===== config.mk =====
export PLATFORM = asap7
export DESIGN_NAME = pwm_fade_ctrl
export DESIGN_NICKNAME = d
export VERILOG_FILES = /design/src/rtl/pwm_pkg.sv /design/src/rtl/pwm_step_tick.sv /design/src/rtl/pwm_fade_ctrl.sv
export SDC_FILE = /design/constraint.sdc
export NUM_CORES = 1
export LEC_CHECK = 0
export ABC_AREA = 1
export BUFFER_PORTS_ARGS = -buffer_cell BUFx2_ASAP7_75t_R
export CAP_MARGIN = 30
export CORE_MARGIN = 1
export CORE_UTILIZATION = 30
export CORNER = WC
export CTS_BUF_LIST = BUFx8_ASAP7_75t_R BUFx16f_ASAP7_75t_R
export DETAILED_ROUTE_END_ITERATION = 12
export GPL_TIMING_DRIVEN = 0
export REMOVE_ABC_BUFFERS = 1
export SLEW_MARGIN = 20
export SYNTH_ARGS = -nofsm -noshare
export SYNTH_HDL_FRONTEND = slang
export SYNTH_SLANG_ARGS = --single-unit

===== constraint.sdc =====
# times in ps, capacitances in fF
create_clock -name clk -period 502 [get_ports clk]
set_input_delay 25.1 -clock clk [delete_from_list [all_inputs] [get_ports clk]]
set_output_delay 25.1 -clock clk [all_outputs]
set_load 1 [all_outputs]

===== src/rtl/pwm_pkg.sv =====
// Shared types for the PWM fade controller: duty code width, duty type and FSM states.
package pwm_pkg;

    localparam int DUTY_W = 8;

    typedef logic [DUTY_W-1:0] duty_t;

    typedef enum logic {
        ST_IDLE = 1'b0,
        ST_RAMP = 1'b1
    } state_t;

    // Clock cycles per 1-LSB duty step.
    function automatic int step_count(input int clk_hz, input int step_us);
        return (clk_hz / 1000000) * step_us;
    endfunction

endpackage


===== src/rtl/pwm_step_tick.sv =====
// Ramp prescaler: counts enabled, non-held cycles and pulses tick on the terminal count.
module pwm_step_tick #(
    parameter int STEP_COUNT = 4
) (
    input  logic clk,
    input  logic reset,
    input  logic clear,
    input  logic enable,
    input  logic hold,
    output logic tick
);

    localparam int CNT_W = $clog2(STEP_COUNT + 1);
    localparam logic [CNT_W-1:0] TERMINAL = CNT_W'(STEP_COUNT - 1);

    logic [CNT_W-1:0] count;

    assign tick = enable && !hold && (count == TERMINAL);

    // Hold freezes the count so stepping resumes exactly where it stopped.
    always_ff @(posedge clk or posedge reset) begin
        if (reset) begin
            count <= '0;
        end else if (clear) begin
            count <= '0;
        end else if (enable && !hold) begin
            count <= tick ? '0 : count + 1'b1;
        end
    end

endmodule


===== src/rtl/pwm_fade_ctrl.sv =====
// Duty-cycle fade controller: jumps or ramps the PWM duty code toward a requested target.
module pwm_fade_ctrl
    import pwm_pkg::*;
#(
    parameter int C_CLK_FREQ_HZ = 100000000,
    parameter int C_STEP_US     = 1000
) (
    input  logic              clk,
    input  logic              reset,
    input  logic [DUTY_W-1:0] target_duty,
    input  logic              target_immediate,
    input  logic              target_valid,
    output logic              target_ready,
    input  logic              hold,
    output logic [DUTY_W-1:0] duty_cycle,
    output logic              duty_cycle_valid,
    output logic              ramp_active,
    output logic              ramp_done
);

    localparam int STEP_COUNT = step_count(C_CLK_FREQ_HZ, C_STEP_US);

    generate
        if (STEP_COUNT < 1) begin : g_bad_step
            $error("pwm_fade_ctrl: STEP_COUNT must be at least 1");
        end
    endgenerate

    state_t state;
    duty_t  target_q;
    duty_t  step_val;
    logic   dir_up;
    logic   accept;
    logic   tick;

    // Handshake: a request transfers on the rising edge where target_valid && target_ready.
    assign accept   = target_valid && target_ready && (state == ST_IDLE);
    assign step_val = dir_up ? duty_cycle + 1'b1 : duty_cycle - 1'b1;

    // Prescaler sits at zero throughout IDLE, so every ramp starts from a clean count.
    pwm_step_tick #(
        .STEP_COUNT(STEP_COUNT)
    ) u_step_tick (
        .clk    (clk),
        .reset  (reset),
        .clear  (state == ST_IDLE),
        .enable (state == ST_RAMP),
        .hold   (hold),
        .tick   (tick)
    );

    always_ff @(posedge clk or posedge reset) begin
        if (reset) begin
            state            <= ST_IDLE;
            duty_cycle       <= '0;
            duty_cycle_valid <= 1'b0;
            ramp_done        <= 1'b0;
            ramp_active      <= 1'b0;
            target_ready     <= 1'b0;
            target_q         <= '0;
            dir_up           <= 1'b0;
        end else begin
            duty_cycle_valid <= 1'b0;
            ramp_done        <= 1'b0;
            case (state)
                ST_IDLE: begin
                    if (accept) begin
                        target_ready <= 1'b0;
                        if (target_immediate) begin
                            duty_cycle       <= target_duty;
                            duty_cycle_valid <= 1'b1;
                            ramp_done        <= 1'b1;
                        end else if (target_duty == duty_cycle) begin
                            ramp_done <= 1'b1;
                        end else begin
                            target_q    <= target_duty;
                            dir_up      <= (target_duty > duty_cycle);
                            state       <= ST_RAMP;
                            ramp_active <= 1'b1;
                        end
                    end else begin
                        target_ready <= 1'b1;
                    end
                end
                ST_RAMP: begin
                    target_ready <= 1'b0;
                    if (tick) begin
                        duty_cycle       <= step_val;
                        duty_cycle_valid <= 1'b1;
                        if (step_val == target_q) begin
                            ramp_done   <= 1'b1;
                            state       <= ST_IDLE;
                            ramp_active <= 1'b0;
                        end
                    end
                end
                default: begin
                    state       <= ST_IDLE;
                    ramp_active <= 1'b0;
                end
            endcase
        end
    end

endmodule

==> metrics.cfg, run 1 <==
[final_layout]
drive_gt1_share_pct=32.59
syn_to_final_growth_pct=23.60
stdcell_count=539
nets=464
n_antenna_cell=0

[floorplanning]
rows=44
die_width_um=14.10
core_area_um2=143.1
start_util_pct=30.71
dieHeight_um=14.10
design.die.area_um2=198.8
ios=25

[yosys]
yosysWarnings=1
synth_seq_cells=39
synth_cell_types=43
netlist_top_cells_count=INVx1, DFFASRHQNx1, NAND2x1, AO21x1, NOR2x1
synth-main-ff-cell=DFFASRHQNx1
syn_area_per_cell_um2=0.1270
yosysTopAreaCell=DFFASRHQNx1
netlist_instances=346
synthArstFlopShare_pct=100.0
synth.most_common_cell=INVx1
netlist_area_um2=43.93
seq_area_frac_synth_pct=33.65
synth_area_leaders=DFFASRHQNx1, AOI21x1, OAI21x1
yosys.area.top_type_share_pct=33.65

[timing]
rsz0062_at_grt=yes
maxSlewHeadroom_pct=37.68
hold_viol=0
fin_setup_tns_ps=-12.16
finalSetupViolCount=2
fin_crit_sh_pct=101.4
period_needed_ps=509.1
timing.final.ws_setup_ps=-7.141
finalClockSkew_ps=4.416
drv_slew=0
tightest_slew_ps=199.4
max_freq_ghz=1.964

[pwr]
p_clk_share_pct=33.1
p_sw_w=0.00005337
power.leakage_nw=709.2
power_frac_comb_pct=22.8
seq_power_share_pct=44.0
irDropWorstVdd_v=0.001071
internal_power_w=0.0001110
finalPower_w=0.0001651
sw_frac_of_total_pct=32.33
p_per_area_nw_per_um2=3041

[cts]
cts_buffers=5
clk_latency_ps=70
cts_tree=done
cts.sink_count=39
clk_pin_slew_worst_paths_ps=24
clk_path_buf_depth=2
cts_root_buffer=BUFx8
cts.htree.levels=2

[outcome]
violations=negative setup slack
status=finished with violations

[routing]
num_vias=3256
drt_iter0_markers=28
drt_first_pass_iters=4
ant_nets=0
totalWireLength_um=880
highest_layer=M5
wl_m4_um=57
wl_per_cell_um=1.633
avgViaCountPerCell=6.041
wl_m2_um=336
m3_length_um=466
drc=0

[setup_path]
reg2regPathDepth=12
cp.arrival_ps=549
r2r-start=dir_up
crit_path_max_fanout=3
path_buf_inv=3
worst-path-stages=12
rrSetupSlack_ps=-7
critPathLaunch=dir_up
slowest_delay_ps=103
path_delay_family=simple AND/OR/NAND/NOR gates
path_cells=BUFx6f, BUFx2, XOR2x2, INVx1, NAND2x1, NOR2x1, OAI21x1, AOI21x1, NOR2x1, NAND3x2, NOR2x1, AO21x2
crit_top_cell=NOR2x1
crit_type=flip-flop to flip-flop
required_ps=542
cp_slowest_cell=DFFASRHQNx1
cp-end-kind=flip-flop
r2r_end=ramp_done
cp-start-kind=flip-flop
crit_path_end=ramp_done

[job]
max-cap-violations=0

[min_path]
hold_path.class=input pin to flip-flop

[global_route]
grt_pass1_vias=3040
grt_pass1_wl_um=1426
track_usage_pct=5.561
grt.overflow.total=0
grt_max_degree=20

[placed_design]
portBuffers=24
gp_congestion=0.5057
place_hpwl_um=657.5
place_inst=491
pre_cts_ws_ps=-123.4

==> repair_timing <==
| action | 4_1_cts | 5_1_grt |
|---|---|---|
| resized for setup | 8 | 2 |
| endpoints found under the setup margin | 14 | 21 |
| pin swaps | 13 | 6 |
| hold buffers | 6 | 0 |
| setup buffers | 22 | 12 |
| hold endpoints to repair | 12 | 0 |
==> metrics by stage <==
step           cell area [µm²]  hold WS (ps)  util, %
2_1_floorplan            44.24         17.46        -
3_3_place_gp             48.55         45.16    33.94
3_5_place_dp             49.51         45.45    34.61
4_1_cts                  53.26         12.78    37.23
5_1_grt                  54.30         12.55    37.95
6_report                 54.30         13.72    37.95
==> placed cells by master (no fill, tap or decap), types with 5 or more instances in the layout <==
cell and count:
BUFx8 5, DFFASRHQNx1 39, AO21x2 7, AND2x2 18
NAND2x1 31, TIEHIx1 39, AND3x1 7, AOI21x1 24
XOR2x2 6, OA21x2 13, NAND3x1 5, NOR2x1 25
INVx1 54, BUFx3 12, BUFx2 48, OR3x1 7
OAI21x1 24, INVx3 5, AO21x1 30, BUFx6f 7
==> state kept, by name, summed over array words and instances (netlist names) <==
| signal | count |
|---|---|
| u_step_tick.count | 17 |
| duty_cycle | 8 |
| target_q | 8 |
| dir_up | 1 |
| duty_cycle_valid | 1 |
| ramp_active | 1 |
| ramp_done | 1 |
| state | 1 |
| target_ready | 1 |
==> routing by layer <==
metal  vias to the layer above  global-route usage (%)
M7                           -                       0
M6                           0                       0
M5                           0                   1.183
M4                          25                   1.659
M3                         122                   12.27
M2                        1822                   11.62
M1                        1287                       -
==> power groups by stage <==
stage          combinational [W]  sequential [W]   clock, W
6_report               0.0000377       0.0000727  0.0000547
5_1_grt                0.0000397       0.0000733  0.0000581
4_1_cts                0.0000362       0.0000729  0.0000556
3_5_place_dp           0.0000352       0.0000742          0
3_3_place_gp           0.0000340       0.0000741          0
2_1_floorplan          0.0000297       0.0000732          0
==> cell type report <==
type	count	area [µm²]
Multi-Input combinational cell	233	24.96
Timing Repair Buffer	71	6.328
Clock inverter	3	0.1895
Sequential cell	39	14.78
Fill cell	700	88.76
Tap cell	88	2.566
Inverter	61	2.887
Tie cell	39	1.706
Clock buffer	5	0.8748
==> kinds of logic (layout without fill, tap and decap cells) <==
| group | count (synthesis) | in the layout | synth area share [%] |
|---|---|---|---|
| buffers and inverters | 73 | 140 | 9.459 |
| AND/OR/NAND/NOR | 111 | 111 | 24.99 |
| AO/OA/AOI/OAI | 110 | 110 | 27.25 |
| other | 1 | 39 | 0.09957 |
| flip-flops | 39 | 39 | 33.65 |
| XOR/XNOR | 11 | 11 | 4.082 |
| adder cells (fa/ha/maj) | 1 | 1 | 0.4647 |
==> tightest hold or removal path, cell delays in order <==
cell and delay, ps:
BUFx2 27, NAND2x1 14, AO21x1 27, OAI21x1 12
==> worst min path at each step <==
stage	start	end	slack, ps	cells past startpoint
finish	target_duty[3]	duty_cycle[3]	14	4
global route	target_duty[3]	duty_cycle[3]	13	4
CTS	target_duty[3]	duty_cycle[3]	13	4
detailed placement	reset	u_step_tick.count[0]	45	2
global placement	target_valid	target_ready	45	2
floorplan	target_valid	target_ready	17	1
Note: power is estimated with default switching activity, not from simulation.
==> run 2, diff against run 1 <==
--- a/config.mk
+++ b/config.mk
@@ -8,10 +8,12 @@
 export ABC_AREA = 1
 export BUFFER_PORTS_ARGS = -buffer_cell BUFx2_ASAP7_75t_R
 export CAP_MARGIN = 30
+export CORE_ASPECT_RATIO = 0.7
 export CORE_MARGIN = 1
 export CORE_UTILIZATION = 30
 export CORNER = WC
 export CTS_BUF_LIST = BUFx8_ASAP7_75t_R BUFx16f_ASAP7_75t_R
+export CTS_CLUSTER_SIZE = 24
 export DETAILED_ROUTE_END_ITERATION = 12
 export GPL_TIMING_DRIVEN = 0
 export REMOVE_ABC_BUFFERS = 1
==> metrics.cfg, run 2 (same netlist as run 1, synthesis figures left out) <==
[routing]
avgViaCountPerCell=6.206  ; +2.7%
ant_nets=0  ; unchanged
drc=0  ; unchanged
wl_per_cell_um=1.802  ; +10%
m3_length_um=369  ; -21%
totalWireLength_um=928  ; +5.5%
drt_first_pass_iters=3  ; -1
num_vias=3196  ; -1.8%
wl_m4_um=92  ; +61%
wl_m2_um=444  ; +32%
drt_iter0_markers=77  ; +180%

[cts]
cts.sink_count=39  ; unchanged
clk_pin_slew_worst_paths_ps=24  ; about the same
clk_path_buf_depth=2  ; unchanged
clk_latency_ps=69  ; about the same
cts.htree.levels=2  ; unchanged
cts_buffers=5  ; unchanged
cts_tree=done
cts_root_buffer=BUFx8

[placed_design]
portBuffers=24  ; unchanged
pre_cts_ws_ps=-148.1  ; -24.71 ps
place_inst=476  ; -3.1%
place_hpwl_um=698.9  ; +6.3%
gp_congestion=0.5678  ; +12%

[timing]
rsz0062_at_grt=yes
tightest_slew_ps=175.9  ; -23.50 ps
max_freq_ghz=1.967  ; +0.16%
fin_crit_sh_pct=101.3  ; -0.16 points
hold_viol=0  ; unchanged
period_needed_ps=508.3  ; -0.8266 ps
whs_ps=15.61  ; +1.888 ps
drv_slew=0  ; unchanged
maxSlewHeadroom_pct=45.03  ; +7.3 points
timing.final.ws_setup_ps=-6.314  ; +0.8266 ps
finalClockSkew_ps=3.455  ; -0.9609 ps
finalSetupViolCount=2  ; unchanged

[setup_path]
crit_type=flip-flop to flip-flop
cp.arrival_ps=547  ; -2 ps
cp-start-kind=flip-flop
slowest_delay_ps=97  ; -6 ps
crit_path_max_fanout=3  ; unchanged
path_cells=BUFx6f, INVx6, FAx1, BUFx3, OA22x2, NAND2x1, AOI21x1, OAI21x1, AOI21x1, NAND3x2, NOR3x1, OAI21x1
required_ps=540  ; about the same
cp_slowest_cell=DFFASRHQNx1
cp-end-kind=flip-flop

[final_layout]
final_cell_mix=INVx1, BUFx2, DFFASRHQNx1, TIEHIx1, AO21x1
drive_gt1_share_pct=31.97  ; -0.62 points
stdcell_count=515  ; -4.5%
largest-register=u_step_tick.count
largest_reg_flops=17  ; unchanged
top_regs=u_step_tick.count: 17 flops, duty_cycle: 8 flops, target_q: 8 flops
nets=454  ; -2.2%
syn_to_final_growth_pct=21.34
final_common_cell=INVx1
n_antenna_cell=0  ; unchanged

[pwr]
p_sw_w=0.00005352  ; +0.28%
power_frac_comb_pct=22.4  ; -0.4 points
p_clk_share_pct=34.6  ; +1.5 points
seq_power_share_pct=43.1  ; -0.9 points
internal_power_w=0.0001155  ; +4.0%
sw_frac_of_total_pct=31.54  ; -0.78 points
p_per_area_nw_per_um2=3183  ; +4.7%
irDropWorstVdd_v=0.001416  ; +32%
power.leakage_nw=685.9  ; -3.3%

[outcome]
status=finished with violations
violations=negative setup slack

[min_path]
hold_path.class=input pin to flip-flop

[global_route]
grt_max_degree=24  ; +20%
grt.overflow.total=0  ; unchanged
grt_pass1_vias=2960  ; -2.6%
grt_pass1_wl_um=1474  ; +3.4%
track_usage_pct=5.847  ; +0.29 points

[floorplanning]
die_width_um=16.46  ; +17%
dieHeight_um=12.12  ; -14%
start_util_pct=30.50  ; -0.21 points
ios=25  ; unchanged
rows=37  ; -16%
design.die.area_um2=199.6  ; +0.40%
core_area_um2=144.0  ; +0.68%

[job]
max-cap-violations=0  ; unchanged

-- run 2: changes by cell type in the layout (fill, tap and decap cells not counted), sizes merged --
cell,change
BUF,-10
-- run 2: layer usage --
| layer | GRT usage (%) | up-vias | part of all wire (%) |
|---|---|---|---|
| M5 | 1.315 | 0 | 2.3 |
| M7 | 0 | - | 0 |
| M2 | 16.52 | 1756 | 48 |
| M3 | 9.461 | 154 | 40 |
| M6 | 0 | 0 | 0 |
| M4 | 1.713 | 19 | 9.9 |
| M1 | - | 1267 | - |
-- run 2: through the flow --
step           setup TNS [ps]   power, W  util (%)  area, µm²
2_1_floorplan          -562.4  0.0001030         -      44.24
5_1_grt                -67.75  0.0001762     37.01      53.30
3_5_place_dp            -1135  0.0001092     34.05      49.05
4_1_cts                -8.556  0.0001688     36.46      52.52
3_3_place_gp            -1798  0.0001083     33.42      48.14
6_report               -12.36  0.0001697     37.01      53.30
-- run 2: worst paths after layout --
check / from / to / slack [ps] / depth (start not counted)
setup / recovery: dir_up / ramp_active / -6 / 12
hold / removal: target_valid / target_ready / 16 / 4
max in group asynchronous: reset / target_q[6] / 387 / 5
min in group asynchronous: reset / target_q[1] / 25 / 4
hold reg to reg: ramp_active / ramp_active / 83 / 1
setup reg to reg: dir_up / ramp_active / -6 / 12
-- run 2: timing repair --
action / 4_1_cts / 5_1_grt
hold buffers: 6 / 0
gates resized for setup: 8 / 6
hold endpoints to repair: 19 / 0
endpoints found under the setup margin: 21 / 22
setup buffers: 18 / 6
pin swaps: 14 / 8
gates cloned: 1 / 0
-- run 2: power groups by stage --
stage          Sequential (W)  Combinational, W  Clock [W]
2_1_floorplan       0.0000732         0.0000297          0
3_3_place_gp        0.0000743         0.0000340          0
3_5_place_dp        0.0000741         0.0000350          0
4_1_cts             0.0000730         0.0000357  0.0000601
5_1_grt             0.0000737         0.0000404  0.0000620
6_report            0.0000731         0.0000380  0.0000586
-- run 2: area by class of cell --
| class | count | area [µm²] |
|---|---|---|
| clock buffers | 6 | 1.050 |
| clock inverters | 2 | 0.1312 |
| fillers | 731 | 90.73 |
| inverters | 61 | 2.887 |
| multi-input cells | 233 | 25.30 |
| flip-flops and latches | 39 | 14.78 |
| well taps | 74 | 2.158 |
| tie cells | 39 | 1.706 |
| repair buffers | 60 | 5.249 |
| repair inverters | 1 | 0.04374 |
-- run 2: worst max-delay path, delay by kind of cell, from the launching register on --
kind	cells	cell delay, ps
buffers and inverters	3	90
adder cells (fa/ha/maj)	1	71
AND/OR/NAND/NOR	3	82
AO/OA/AOI/OAI	5	136
flip-flops	1	97
==> run 3, diff against run 2 <==
--- a/config.mk
+++ b/config.mk
@@ -8,6 +8,8 @@
 export ABC_AREA = 1
 export BUFFER_PORTS_ARGS = -buffer_cell BUFx2_ASAP7_75t_R
 export CAP_MARGIN = 30
+export CELL_PAD_IN_SITES_DETAIL_PLACEMENT = 0
+export CELL_PAD_IN_SITES_GLOBAL_PLACEMENT = 1
 export CORE_ASPECT_RATIO = 0.7
 export CORE_MARGIN = 1
 export CORE_UTILIZATION = 30
@@ -16,6 +18,7 @@
 export CTS_CLUSTER_SIZE = 24
 export DETAILED_ROUTE_END_ITERATION = 12
 export GPL_TIMING_DRIVEN = 0
+export PLACE_DENSITY = 0.6
 export REMOVE_ABC_BUFFERS = 1
 export SLEW_MARGIN = 20
 export SYNTH_ARGS = -nofsm -noshare
==> metrics.cfg, run 3 (same netlist as run 1, synthesis figures left out) <==
[outcome]
status=finished with violations
violations=negative setup slack

[final_layout]
final_common_cell=INVx1
drive_gt1_share_pct=30.66  ; -1.3 points
largest-register=u_step_tick.count
nets=450  ; -0.88%
top_regs=u_step_tick.count: 17 flops, duty_cycle: 8 flops, target_q: 8 flops
syn_to_final_growth_pct=20.68
stdcell_count=511  ; -0.78%
largest_reg_flops=17  ; unchanged
final_cell_mix=INVx1, BUFx2, DFFASRHQNx1, TIEHIx1, NAND2x1
nFillCells=732  ; +0.14%
n_antenna_cell=0  ; unchanged

[timing]
finalSetupViolCount=3  ; +1
finalClockSkew_ps=3.913  ; +0.4581 ps
fin_setup_tns_ps=-76.98  ; -64.62 ps
tightest_slew_ps=197.9  ; +22.00 ps
maxSlewHeadroom_pct=38.15  ; -6.9 points
whs_ps=2.680  ; -12.92 ps
hold_viol=0  ; unchanged
drv_slew=0  ; unchanged
max_freq_ghz=1.879  ; -4.5%
period_needed_ps=532.3  ; +23.95 ps
timing.final.ws_setup_ps=-30.26  ; -23.95 ps
fin_crit_sh_pct=106.0  ; +4.8 points
rsz0062_at_grt=yes

[cts]
cts_buffers=5  ; unchanged
clk_pin_slew_worst_paths_ps=25  ; about the same
clk_latency_ps=69  ; about the same
cts.htree.levels=2  ; unchanged
clk_path_buf_depth=2  ; unchanged
cts_root_buffer=BUFx8
cts.sink_count=39  ; unchanged
cts_tree=done

[pwr]
p_per_area_nw_per_um2=3309  ; +3.9%
power.leakage_nw=681.3  ; -0.68%
finalPower_w=0.0001754  ; +3.4%
irDropWorstVdd_v=0.001152  ; -19%

[placed_design]
portBuffers=24  ; unchanged
gp_congestion=0.5432  ; -4.3%
place_inst=476  ; unchanged
place_hpwl_um=705.4  ; +0.93%

[routing]
num_vias=3269  ; +2.3%
ant_nets=0  ; unchanged
drt_iter0_markers=32  ; -58%
avgViaCountPerCell=6.397  ; +3.1%
drt_first_pass_iters=3  ; unchanged
drc=0  ; unchanged
totalWireLength_um=960  ; +3.4%
wl_per_cell_um=1.879  ; +4.3%

[floorplanning]
core_area_um2=144.0  ; unchanged
dieHeight_um=12.12  ; unchanged
die_width_um=16.46  ; unchanged
start_util_pct=30.50  ; unchanged
ios=25  ; unchanged
design.die.area_um2=199.6  ; unchanged
rows=37  ; unchanged

[global_route]
grt.overflow.total=0  ; unchanged
grt_pass1_vias=2955  ; -0.17%
track_usage_pct=6.121  ; +0.27 points
grt_max_degree=23  ; -4.2%
grt_pass1_wl_um=1527  ; +3.6%

[min_path]
hold_path.class=input pin to asynchronous set/reset pin

[setup_path]
cp.arrival_ps=575  ; +29 ps
crit_path_max_fanout=3  ; unchanged
crit_type=flip-flop to flip-flop
cp-end-kind=flip-flop
required_ps=545  ; +5 ps
cp-start-kind=flip-flop

[job]
max-cap-violations=0  ; unchanged

==> run 3: changes by cell type in the layout (fill, tap and decap cells not counted), sizes merged <==
cell,delta
BUF,-4
INV,-1
AOI21,+1
==> run 3: final timing paths <==
path | from | end | slack, ps | cells after the start
worst max-delay path | dir_up | ramp_done | -30 | 13
worst min-delay path | reset | target_q[2] | 3 | 3
worst max register to register | dir_up | ramp_done | -30 | 13
worst min register to register | ramp_active | ramp_active | 82 | 1
max in group asynchronous | reset | ramp_done | 409 | 4
min in group clk | target_duty[3] | duty_cycle[3] | 13 | 4
==> run 3: worst max-delay path, cell delays in order, from the launching register on <==
cell and delay [ps]:
DFFASRHQNx1 109, BUFx6f 41, BUFx12f 26, INVx6 9, FAx1 56, BUFx3 42, OA22x2 33, NAND2x1 15
AOI21x1 28, OAI21x1 26, AOI21x1 42, NAND3x2 26, NOR2x1 19, AO21x2 29
==> run 3: through the flow <==
stage	utilization (%)	instance area, µm²	worst slack, ps
2_1_floorplan	-	44.24	-137.9
3_3_place_gp	33.42	48.14	-204.8
3_5_place_dp	34.01	48.99	-165.0
4_1_cts	36.42	52.46	-28.64
5_1_grt	36.81	53.01	-51.45
6_report	36.81	53.01	-30.26
==> run 3: where the power goes <==
group	internal (W)	leakage (nW)	switching (W)	total, W
clock	0.0000377	24.5	0.0000274	0.0000651
sequential	0.0000650	90.2	0.00000784	0.0000730
combinational	0.0000175	567	0.0000193	0.0000373
==> run 3: what timing repair did <==
item | CTS | global route
endpoints found under the hold margin | 20 | 0
pin swaps | 7 | 9
setup buffers | 16 | 4
cloned | 2 | 0
setup endpoints to repair | 20 | 9
resized for setup | 9 | 4
hold buffers | 5 | 0
==> run 3: layer usage <==
metal,global-route usage [%],routed length (µm)
M7,0,0
M6,0,0
M3,10.48,415
M5,1.089,15
M2,16.82,475
M4,1.832,53
==> run 3: area by class of cell <==
class	instances	area [µm²]	share of cell area [%]
flip-flops and latches	39	14.78	27.89
multi-input cells	234	25.24	47.61
tie cells	39	1.706	3.218
clock inverters	1	0.08748	0.1650
repair inverters	1	0.05832	0.1100
clock buffers	7	1.225	2.310
repair buffers	55	4.870	9.186
well taps	74	2.158	4.070
inverters	61	2.887	5.446
